[src/rtl/wb_scoreboard_arbiter.sv]
// Register-file write port controller: round-robin EXU/LSU writeback arbitration,
// registered write stage and per-register pending-write scoreboard.
module wb_scoreboard_arbiter #(
  parameter int ADDR_WIDTH = 5,
  parameter int DATA_WIDTH = 32
) (
  input  logic                       clk,
  input  logic                       rst,
  input  logic                       issue_valid,
  input  logic [ADDR_WIDTH-1:0]      issue_rd,
  input  logic [ADDR_WIDTH-1:0]      issue_rs1,
  input  logic [ADDR_WIDTH-1:0]      issue_rs2,
  output logic                       issue_stall,
  input  logic                       exu_valid,
  output logic                       exu_ready,
  input  logic [ADDR_WIDTH-1:0]      exu_rd,
  input  logic [DATA_WIDTH-1:0]      exu_data,
  input  logic                       lsu_valid,
  output logic                       lsu_ready,
  input  logic [ADDR_WIDTH-1:0]      lsu_rd,
  input  logic [DATA_WIDTH-1:0]      lsu_data,
  output logic                       rf_wen,
  output logic [ADDR_WIDTH-1:0]      rf_waddr,
  output logic [DATA_WIDTH-1:0]      rf_wdata,
  output logic [2**ADDR_WIDTH-1:0]   busy,
  output logic                       wb_err
);

  localparam int NREG = 2**ADDR_WIDTH;

  logic                  prio_lsu;
  logic                  hs_exu;
  logic                  hs_lsu;
  logic                  hs_any;
  logic [ADDR_WIDTH-1:0] win_rd;
  logic [DATA_WIDTH-1:0] win_data;
  logic                  issue_accept;
  logic [NREG-1:0]       busy_nxt;

  always_comb begin
    exu_ready = !rst && exu_valid && (!lsu_valid || !prio_lsu);
    lsu_ready = !rst && lsu_valid && (!exu_valid || prio_lsu);
  end

  assign hs_exu   = exu_valid && exu_ready;
  assign hs_lsu   = lsu_valid && lsu_ready;
  assign hs_any   = hs_exu || hs_lsu;
  assign win_rd   = hs_lsu ? lsu_rd : exu_rd;
  assign win_data = hs_lsu ? lsu_data : exu_data;

  assign issue_stall  = rst || busy[issue_rs1] || busy[issue_rs2] || busy[issue_rd];
  assign issue_accept = issue_valid && !issue_stall;

  // Clear first so a same-edge set of the same bit takes precedence.
  always_comb begin
    busy_nxt = busy;
    if (rf_wen) busy_nxt[rf_waddr] = 1'b0;
    if (issue_accept && (issue_rd != '0)) busy_nxt[issue_rd] = 1'b1;
    busy_nxt[0] = 1'b0;
  end

  always_ff @(posedge clk) begin
    if (rst) begin
      prio_lsu <= 1'b0;
      rf_wen   <= 1'b0;
      rf_waddr <= '0;
      rf_wdata <= '0;
      busy     <= '0;
      wb_err   <= 1'b0;
    end else begin
      busy <= busy_nxt;
      if (hs_exu)      prio_lsu <= 1'b1;
      else if (hs_lsu) prio_lsu <= 1'b0;
      if (hs_any) begin
        rf_waddr <= win_rd;
        rf_wdata <= win_data;
        rf_wen   <= (win_rd != '0);
        if ((win_rd != '0) && !busy[win_rd]) wb_err <= 1'b1;
      end else begin
        rf_wen <= 1'b0;
      end
    end
  end

endmodule

[config.mk]
export PLATFORM = asap7
export DESIGN_NAME = wb_scoreboard_arbiter
export DESIGN_NICKNAME = d
export VERILOG_FILES = /design/src/rtl/wb_scoreboard_arbiter.sv
export SDC_FILE = /design/constraint.sdc
export NUM_CORES = 1
export LEC_CHECK = 0
export ABC_AREA = 1
export ABC_CLOCK_PERIOD_IN_PS = 228
export BUFFER_PORTS_ARGS = -buffer_cell BUFx4_ASAP7_75t_R
export CAP_MARGIN = 20
export CORE_MARGIN = 0.75
export CORE_UTILIZATION = 50
export CORNER = BC
export CTS_CLUSTER_SIZE = 20
export DETAILED_ROUTE_END_ITERATION = 16
export PLACE_DENSITY = 0.89
export SETUP_SLACK_MARGIN = 2.0
export SYNTH_ARGS = -nofsm -noshare
export SYNTH_HDL_FRONTEND = slang
export SYNTH_SLANG_ARGS = --single-unit
[constraint.sdc]
# times in ps, capacitances in fF
create_clock -name clk -period 228 [get_ports clk]
set_input_delay 11.4 -clock clk [delete_from_list [all_inputs] [get_ports clk]]
set_output_delay 11.4 -clock clk [all_outputs]
set_load 5 [all_outputs]
==> out/results.ini, run 1 <==
[run_status]
status=finished, violations left
violations=setup timing

[worst_setup_path]
cp_num_buf_inv=2
critical_path_class=reg -> out
arrival_ps=225
crit_required_ps=217
crit_family=simple AND/OR/NAND/NOR gates
worst-path-max-fanout=5
crit_chain=INVx1, AOI22x1, AOI21x1, NOR2x1, NAND2x1, NOR3x1, NAND3x2, BUFx6f
crit_slowest_cell=DFFHQNx2
critPathCaptureType=output pin
startpoint_type=register
max_stage_delay_ps=53

[timing]
relSlewSlack_pct=60.7
hold_slack_ps=4.17
timing.fmax_mhz=4230
finalCritPeriodShare_pct=104
hold_viol_final=0
setup_viol=11
rsz0062_at_grt=true
final.setup_skew_ps=3.70
worst_slew_pin_slew_ps=126
slew_violations=0
setup-tns-final_ps=-19.2
min_period_ps=236
worst_slack_ps=-8.21

[placement]
dp_hpwl_um=1940
place.gp.congestion=0.646
place_area_um2=111
portBuffers=166
place_ws_ps=3.68

[yosys]
synth_comb_area_leader=compound AO/OA/AOI/OAI gates
synth-seq-area-share_pct=23.0
synth.avg_cell_area_um2=0.112
yosysWarnings=1
synth-seq-cells=71
netlist_instances=801
ys_types=27
synthXorXnorAreaFrac_pct=0
synth_compound_area_share_pct=39.6
syn-num-nets=895
synth_adder_area_share_pct=0
yosys.area_share.simple_pct=25.8
syn-cell-area_um2=89.9

[cells_and_area]
post-route-util_pct=66.0
drive_gt1_share_pct=43.5
antennaDiodeCount=0
areaGrowthSynthToFinish_pct=30.1
num-nets-final=1107
design_area_um2=117

[power_and_ir_drop]
p_per_area_mw_per_mm2=11700
leakagePower_nw=78.8
peakVddDrop_uv=5710

[floorplanning]
fp-row-count=49
core_area_um2=177
die-width_um=14.9
start_util_pct=50.7
ios=168
die-area_um2=222
die_h_um=14.9

[routing]
num_vias=8425
drc_errors=0
wl_per_cell_um=2.27
drt.antenna.violating_nets=0
m4_length_um=328
first_pass_iters=4
top_layer=M7
first_iter_violations=243
via_per_inst=7.55
wirelength_m2_um=793
routed_wl_um=2540
wl_m3_um=1250

[run]
maxCapViolations=0

[clock_network]
path_clk_slew_ps=18
clk_latency_ps=48
numCtsBuffers=9
cts_root_buffer=BUFx4
cts.sinks=71
cts_tree=done
htree_levels=3
clockBufferDepth=2

[global_routing]
grt_overflow_total=0
grt_pass1_vias=7528
grt_pass1_wl_um=3800
grt_usage_pct=13.3
grt_max_degree=38

[worst_hold_path]
hold_class=in -> reg

[per-layer routing]
metal | global-route usage (%) | vias up
M7 | 0 | -
M6 | 0 | 2
M5 | 5.06 | 2
M4 | 3.49 | 192
M3 | 27.3 | 792
M2 | 29.0 | 4344
M1 | - | 3093
[path summary, 6_finish.rpt]
path | startpoint | end | slack, ps | cells past startpoint
worst min-delay path | issue_valid | busy[4] | 4 | 4
worst max-delay path | busy[31] | issue_stall | -8 | 8
worst min register to register | wb_err | wb_err | 38 | 1
worst max register to register | busy[9] | busy[9] | -3 | 13
[synthesized netlist by cell type]
library cell | instances | area [µm²]
NOR2x1 | 48 | 4.20
NAND2x1 | 39 | 3.41
NOR3x1 | 2 | 0.321
AOI22x1 | 8 | 1.17
OR3x1 | 2 | 0.175
AND3x1 | 56 | 4.90
OAI22x1 | 13 | 1.90
INVx4 | 2 | 0.175
AO21x1 | 71 | 6.21
NAND2x2 | 5 | 0.729
OAI21x1 | 68 | 7.93
AND2x2 | 34 | 2.97
INVx1 | 115 | 5.03
INVx2 | 6 | 0.350
BUFx6f | 7 | 1.02
TIELOx1 | 1 | 0.0437
AOI211x1 | 10 | 1.75
AOI21x1 | 71 | 8.28
BUFx4f | 1 | 0.117
NOR2x2 | 3 | 0.437
OA211x2 | 1 | 0.117
BUFx2 | 46 | 3.35
NAND3x2 | 1 | 0.292
NAND3x1 | 36 | 5.77
BUFx3 | 3 | 0.262
DFFHQNx1 | 71 | 20.7
OA21x2 | 81 | 8.27
[placed cells by master, fill, tap and decap left out, types with 2 or more instances in the layout]
cell type  synthesis  final
AOI211x1          10     10
AOI22x1            8      8
NOR3x1             2      2
AND2x2            34     34
INVx4              2      2
BUFx2             46      3
OAI21x1           68     68
INVx3              0      3
BUFx6f             7     11
AOI21x1           71     71
NAND3x1           36     30
OAI22x1           13     13
OR3x1              2      2
BUFx3              3     75
AND3x1            56     56
DFFHQNx1          71     55
DFFHQNx2           0     16
BUFx4              0    174
INVx1            115    102
NAND2x1           39     39
NAND2x2            5      5
BUFx4f             1      4
NOR2x1            48     47
NOR2x2             3      4
AO21x1            71     71
INVx2              6     19
NAND3x2            1      7
OA21x2            81     81
BUFx12f            0      2
[logic make-up after synthesis]
| logic type | after synthesis |
|---|---|
| AO/OA/AOI/OAI | 323 |
| AND/OR/NAND/NOR | 226 |
| buffers and inverters | 180 |
| flip-flops | 71 |
| other | 1 |
[per-stage QoR]
stage                     cells  total power (W)
after floorplan             801         0.000882
after global placement     1073          0.00102
after detailed placement   1073          0.00103
after CTS                  1107          0.00135
after global routing       1116          0.00140
final                      1116          0.00137
[what timing repair did]
item | in CTS | in global routing
setup buffers | 15 | 6
endpoints found under the hold margin | 2 | 0
hold buffers | 3 | 0
pin swaps | 3 | 7
setup endpoints to repair | 1 | 23
resized for setup | 22 | 20
cloned | 0 | 3
[layout make-up]
class | count | area (µm²)
Inverter | 123 | 5.74
Multi-Input combinational cell | 549 | 59.7
Clock inverter | 4 | 0.321
Tap cell | 98 | 2.86
Fill cell | 874 | 60.2
Timing Repair Buffer | 258 | 26.0
Tie cell | 1 | 0.0437
Clock buffer | 12 | 1.39
Sequential cell | 71 | 20.9
[flip-flops by register name (all words and copies together), names as in the netlist]
name and count:
rf_wdata 32, busy 31, rf_waddr 5, prio_lsu 1, rf_wen 1, wb_err 1
[worst min-delay path, delay by kind of cell]
| family | cells | cell delay, ps |
|---|---|---|
| compound gates | 1 | 8 |
| simple gates | 1 | 13 |
| buf+inv | 2 | 29 |
[power breakdown]
part,leakage [nW],internal [W],switching (W)
clock network,1.32,0.000155,0.000180
registers,12.3,0.000503,0.0000116
logic,65.2,0.000232,0.000289
total,78.8,0.000890,0.000481
No activity file was read; power rests on OpenSTA's default activity.
==> inputs of run 2 (changes only) <==
ABC_AREA = unset   (was 1)
CORE_UTILIZATION = 49   (was 50)
==> run 2 against run 1 <==
  * The run still ends with setup timing unresolved
  * Routed wire length is 20% lower
  * Clock power is 10% higher
  * Fmax is 2.7% lower
  * Critical endpoint unchanged
  * Largest cell class unchanged
==> out/results.ini, run 2 <==
[run_status]
status=finished, violations left
violations=setup timing

[cells_and_area]
areaGrowthSynthToFinish_pct=34.4
instances_no_fill=969  ; -13%
regArea_um2=20.8  ; -0.56%
num-nets-final=969  ; -12%
fillers=736  ; -16%
multi_input_area_um2=47.7  ; -20%
top_regs=rf_wdata (32), busy (31), rf_waddr (5)
post-route-util_pct=67.6  ; +1.6 points
final_cell_mix=173 x BUFx4, 93 x OA211x2, 81 x AND2x2
top_register=rf_wdata
drive_gt1_share_pct=60.0  ; +16 points
largest_register_ffs=32  ; unchanged
final_common_cell=BUFx4
design_area_um2=102  ; -13%
antennaDiodeCount=0  ; unchanged

[worst_setup_path]
path_depth=8  ; unchanged
arrival_ps=231  ; +7 ps
worstSetupStartpoint=busy[3]
crit_required_ps=217  ; about the same
max_stage_delay_ps=42  ; -11 ps
cp_num_buf_inv=2  ; unchanged
critical_path_class=reg -> out
critPathCaptureType=output pin
crit_chain=AND2x2, AO21x1, OA211x2, OA33x2, AND5x2, BUFx3, NAND2x2, BUFx6f
r2r_start=busy[27]
crit_slowest_cell=DFFHQNx1
r2r_cells=9  ; -4
worst-path-max-fanout=2  ; -3
startpoint_type=register
crit_family=compound AO/OA/AOI/OAI gates

[floorplanning]
ios=168  ; unchanged
die-width_um=14.0  ; -6.4%
die-area_um2=195  ; -12%
fp-row-count=45  ; -8.2%
core_area_um2=151  ; -15%
start_util_pct=50.3  ; -0.39 points
die_h_um=14.0  ; -6.4%

[timing]
finalCritPeriodShare_pct=107  ; +2.9 points
hold_viol_final=0  ; unchanged
min_period_ps=243  ; +6.62 ps
slew_violations=0  ; unchanged
worst_slew_pin_slew_ps=67.9  ; -57.8 ps
relSlewSlack_pct=78.8  ; +18 points
setup_viol=19  ; +8
worst_slack_ps=-14.8  ; -6.62 ps
rsz0062_at_grt=true
final.setup_skew_ps=3.57  ; -0.129 ps
setup-tns-final_ps=-147  ; -128 ps
timing.fmax_mhz=4120  ; -2.7%

[yosys]
synth-seq-area-share_pct=27.3  ; +4.2 points
yosys.area.top_type=DFFHQNx1
async_flop_share_pct=0  ; unchanged
syn-num-nets=757  ; -15%
synthTopCellsByCount=93 x OA211x2, 91 x INVx1, 82 x AND2x2
synth_area_leaders=DFFHQNx1 27%, OA211x2 14%, AND2x2 9.4%
netlist_instances=663  ; -17%
synth_top_area_share_pct=27.3  ; +4.2 points
synth_most_common_cell=OA211x2
yosysWarnings=1  ; unchanged
synth.avg_cell_area_um2=0.115  ; +2.1%
syn-cell-area_um2=76.0  ; -15%
ys_types=36  ; +33%
synth_flop_cell=DFFHQNx1
synth-seq-cells=71  ; unchanged

[power_and_ir_drop]
peakVddDrop_uv=4140  ; -27%
power_report.internal_total_w=0.000928  ; +4.3%
p_comb_share_pct=32.8  ; -5.2 points
power.switching_w=0.000379  ; -21%
leakagePower_nw=75.5  ; -4.2%
sw_frac_of_total_pct=29.0  ; -6.1 points
clock_power_share_pct=28.3  ; +3.9 points
p_per_area_mw_per_mm2=12800  ; +9.2%
pwr-share-seq_pct=39.0  ; +1.4 points

[routing]
first_pass_iters=4  ; unchanged
via_per_inst=7.27  ; -3.7%
num_vias=7047  ; -16%
routed_wl_um=2020  ; -20%
drc_errors=0  ; unchanged
wl_per_cell_um=2.09  ; -8.1%
drt.antenna.violating_nets=0  ; unchanged
first_iter_violations=196  ; -19%

[clock_network]
cts_root_buffer=BUFx4
clk_latency_ps=47  ; about the same
cts.sinks=71  ; unchanged
htree_levels=3  ; unchanged
path_clk_slew_ps=17  ; -2 ps
clockBufferDepth=2  ; unchanged
cts_tree=done
numCtsBuffers=9  ; unchanged

[worst_hold_path]
worstHoldStart=issue_rd[4]
hold_class=in -> reg
hold_depth=3  ; -1

[global_routing]
grt_pass1_wl_um=3140  ; -18%
grt_overflow_total=0  ; unchanged
grt_usage_pct=12.6  ; -0.77 points
grt_pass1_vias=6474  ; -14%
grt_max_degree=35  ; -7.9%

[run]
maxCapViolations=0  ; unchanged

[placement]
place.gp.congestion=0.605  ; -6.3%
place_area_um2=97.3  ; -13%
dp.cells=932  ; -13%
portBuffers=166  ; unchanged
dp_hpwl_um=1640  ; -16%

-- run 2: final timing paths --
kind	slack, ps	endpoint
setup / recovery	-15	issue_stall
hold / removal	2	busy[17]
setup reg to reg	-14	busy[6]
hold reg to reg	52	rf_wdata[9]
-- run 2: cells by family after synthesis --
logic type / count (synthesis) / share of synthesized area [%]
AND/OR/NAND/NOR: 260 / 30.6
AO/OA/AOI/OAI: 194 / 31.6
other: 1 / 0.0576
flip-flops: 71 / 27.3
buffers and inverters: 137 / 10.4
-- run 2: worst reg2reg max path, delay by kind of cell (launching register included) --
kind / cells / stage delay [ps]
and+or+nand+nor: 4 / 95
buffers and inverters: 2 / 27
AOI/OAI and AO/OA: 3 / 63
DFF: 1 / 48
-- run 2: layer usage --
layer,routed length (µm),GRT usage [%],up-vias,part of all wire [%]
M1,-,-,2777,-
M2,654,26.8,3609,32
M3,954,25.1,578,47
M4,355,6.52,83,18
M5,58,2.83,0,2.9
M6,0,0,0,0
M7,0,0,-,0
-- run 2: power groups by stage --
stage	Sequential [W]	Clock, W	Combinational, W
after floorplan	0.000520	0	0.000290
after global placement	0.000525	0	0.000412
after detailed placement	0.000526	0	0.000414
after CTS	0.000509	0.000371	0.000420
final	0.000509	0.000370	0.000428
after global routing	0.000510	0.000385	0.000442
-- run 2: per-stage QoR --
stage          hold WS, ps  worst slack, ps  total power, W
2_1_floorplan         16.5             2.54        0.000810
3_3_place_gp          38.3            -3.15        0.000937
3_5_place_dp          38.7            -4.40        0.000939
4_1_cts              0.249            -14.1         0.00130
5_1_grt              0.601            -21.5         0.00134
6_report              2.17            -14.8         0.00131
-- run 2: cell type report --
cell class / instances / share of cell area [%]
Clock buffer: 14 / 1.81
Clock inverter: 1 / 0.0714
Inverter: 94 / 4.30
Multi-Input combinational cell: 454 / 46.8
Sequential cell: 71 / 20.4
Tap cell: 90 / 2.57
Tie cell: 1 / 0.0429
Timing Repair Buffer: 244 / 24.0
-- run 2: what timing repair did --
action                                  in CTS  in global routing
endpoints found under the setup margin       2                 32
pin swaps                                    9                 13
endpoints found under the hold margin        3                  0
setup buffers                               12                  8
resized for setup                           14                 15
hold buffers                                 2                  0
==> inputs of run 3 (changes only) <==
CAP_MARGIN = unset   (was 20)
CORE_ASPECT_RATIO = 0.8   (was unset)
==> run 3 against run 2 <==
  * The run still ends with setup timing unresolved
  * Worst setup slack got worse by 5.6 ps
  * Clock power is essentially flat
  * Die area up 0.11%
  * Critical endpoint is now busy[30]
  * Critical path depth grew 1
  * Routed wire length rose by 5.5%
  * Via count grew 5.4%
  * Critical path type is now reg -> reg
==> out/results.ini, run 3 (same netlist as run 2, synthesis figures left out) <==
[placement]
place_ws_ps=-3.63  ; +0.777 ps
portBuffers=166  ; unchanged
place.gp.congestion=0.614  ; +1.5%
dp.cells=921  ; -1.2%
place_area_um2=96.7  ; -0.57%
dp_hpwl_um=1670  ; +2.2%

[clock_network]
htree_levels=3  ; unchanged
cts.sinks=71  ; unchanged
cts_root_buffer=BUFx4
clk_latency_ps=47  ; about the same
numCtsBuffers=9  ; unchanged
path_clk_slew_ps=18  ; about the same
cts_tree=done
clockBufferDepth=2  ; unchanged

[floorplanning]
start_util_pct=49.5  ; -0.89 points
fp-row-count=41  ; -8.9%
ios=168  ; unchanged
die-width_um=15.4  ; +11%
core_area_um2=154  ; +1.8%
die-area_um2=195  ; +0.11%
die_h_um=12.6  ; -9.4%

[timing]
setup_viol=32  ; +13
finalCritPeriodShare_pct=109  ; +2.5 points
relSlewSlack_pct=80.2  ; +1.4 points
slew_violations=0  ; unchanged
setup-tns-final_ps=-434  ; -287 ps
timing.fmax_mhz=4030  ; -2.3%
rsz0062_at_grt=true
worst_slack_ps=-20.4  ; -5.59 ps
min_period_ps=248  ; +5.59 ps
hold_viol_final=0  ; unchanged
final.setup_skew_ps=2.71  ; -0.859 ps
worst_slew_pin_slew_ps=63.3  ; -4.63 ps

[cells_and_area]
largest_register_ffs=32  ; unchanged
num-nets-final=965  ; -0.41%
final_cell_mix=173 x BUFx4, 93 x OA211x2, 81 x AND2x2
design_area_um2=101  ; -0.76%
final_common_cell=BUFx4
drive_gt1_share_pct=58.8  ; -1.2 points
antennaDiodeCount=0  ; unchanged
top_regs=rf_wdata (32), busy (31), rf_waddr (5)
instances_no_fill=958  ; -1.1%
fillers=745  ; +1.2%
top_register=rf_wdata
areaGrowthSynthToFinish_pct=33.3
post-route-util_pct=65.9  ; -1.7 points

[run_status]
status=finished, violations left
violations=setup timing

[power_and_ir_drop]
p_per_area_mw_per_mm2=13000  ; +1.7%
power.switching_w=0.000397  ; +4.7%
pwr-share-seq_pct=38.6  ; -0.4 points
leakagePower_nw=74.1  ; -1.9%
p_comb_share_pct=33.2  ; +0.4 points
clock_power_share_pct=28.2  ; about the same
sw_frac_of_total_pct=30.1  ; +1.1 points
peakVddDrop_uv=6180  ; +49%
power_report.internal_total_w=0.000922  ; -0.66%

[routing]
via_per_inst=7.75  ; +6.6%
drt.antenna.violating_nets=0  ; unchanged
first_pass_iters=4  ; unchanged
routed_wl_um=2130  ; +5.5%
drc_errors=0  ; unchanged
num_vias=7428  ; +5.4%
wl_per_cell_um=2.23  ; +6.7%
first_iter_violations=230  ; +17%

[global_routing]
grt_usage_pct=13.0  ; +0.41 points
m4_usage_pct=6.19  ; -0.33 points
grt_max_degree=39  ; +11%
gr-usage-m3_pct=24.5  ; -0.57 points
grt_overflow_total=0  ; unchanged
busiest_layer=M2
grt_pass1_wl_um=3290  ; +4.9%
grt_pass1_vias=6769  ; +4.6%
gr-usage-m2_pct=28.7  ; +1.9 points

[worst_setup_path]
critPathCaptureType=register
regToRegSetupSlack_ps=-20  ; -7 ps
crit_slowest_cell=DFFHQNx1
critical_path_class=reg -> reg
crit_family=compound AO/OA/AOI/OAI gates
arrival_ps=288  ; +56 ps
worst-path-max-fanout=7  ; +5
crit_chain=NAND2x1, OA211x2, OA211x2, OAI21x1, AND5x2, BUFx3, BUFx6f, AND4x2, AO32x2
crit_top_cell=OA211x2
max_stage_delay_ps=51  ; +9 ps
cp_num_buf_inv=2  ; unchanged
startpoint_type=register
crit_required_ps=267  ; +51 ps

[run]
maxCapViolations=0  ; unchanged

[worst_hold_path]
hold_class=in -> reg

run 3: cell types whose count changed in the layout (fill, tap and decap cells not counted), moves of 2 or more:
cell and change:
BUFx12 -2, BUFx12f -2, BUFx2 +3, BUFx3 -7, BUFx6f +2, DFFHQNx1 +8
DFFHQNx2 -8, INVx1 +3, INVx2 -3, INVx3 +3
run 3: power groups by stage:
stage / sequential, W / clock (W) / combinational [W]
2_1_floorplan: 0.000520 / 0 / 0.000290
3_3_place_gp: 0.000526 / 0 / 0.000411
3_5_place_dp: 0.000526 / 0 / 0.000414
4_1_cts: 0.000509 / 0.000372 / 0.000425
5_1_grt: 0.000509 / 0.000385 / 0.000452
6_report: 0.000509 / 0.000372 / 0.000438
run 3: path summary, 6_finish.rpt:
check                           cells after the start      endpoint    startpoint
worst min register to register                      2  rf_wdata[31]  rf_wdata[31]
worst max register to register                      9      busy[30]       busy[6]
worst max-delay path                                9      busy[30]       busy[6]
worst min-delay path                                3      busy[25]   issue_rd[3]
run 3: routing by layer:
layer	wire [µm]	up-vias
M6	0	0
M1	-	2770
M5	111	0
M7	0	-
M4	341	163
M3	961	732
M2	717	3763
run 3: cell type report:
class,count,area (µm²),area share [%]
Multi-Input combinational cell,454,47.9,47.3
Timing Repair Buffer,240,23.9,23.6
Tie cell,1,0.0437,0.0432
Tap cell,82,2.39,2.36
Inverter,94,4.34,4.29
Clock buffer,12,1.66,1.64
Sequential cell,71,20.7,20.4
Clock inverter,4,0.292,0.288
run 3: worst reg2reg max path, stage by stage (launching register included):
cell	delay, ps
DFFHQNx1	51
NAND2x1	8
OA211x2	28
OA211x2	23
OAI21x1	10
AND5x2	31
BUFx3	14
BUFx6f	13
AND4x2	35
AO32x2	27
run 3: what timing repair did:
item / in CTS / in global routing
setup endpoints to repair: 4 / 32
hold buffers: 4 / 0
hold endpoints to repair: 4 / 0
setup buffers: 9 / 9
resized for setup: 11 / 12
pin swaps: 13 / 12
run 3: through the flow:
stage	total power, W	hold slack [ps]
4_1_cts	0.00131	0.921
3_3_place_gp	0.000937	38.5
6_report	0.00132	3.55
3_5_place_dp	0.000940	38.7
5_1_grt	0.00135	1.15
2_1_floorplan	0.000810	16.5
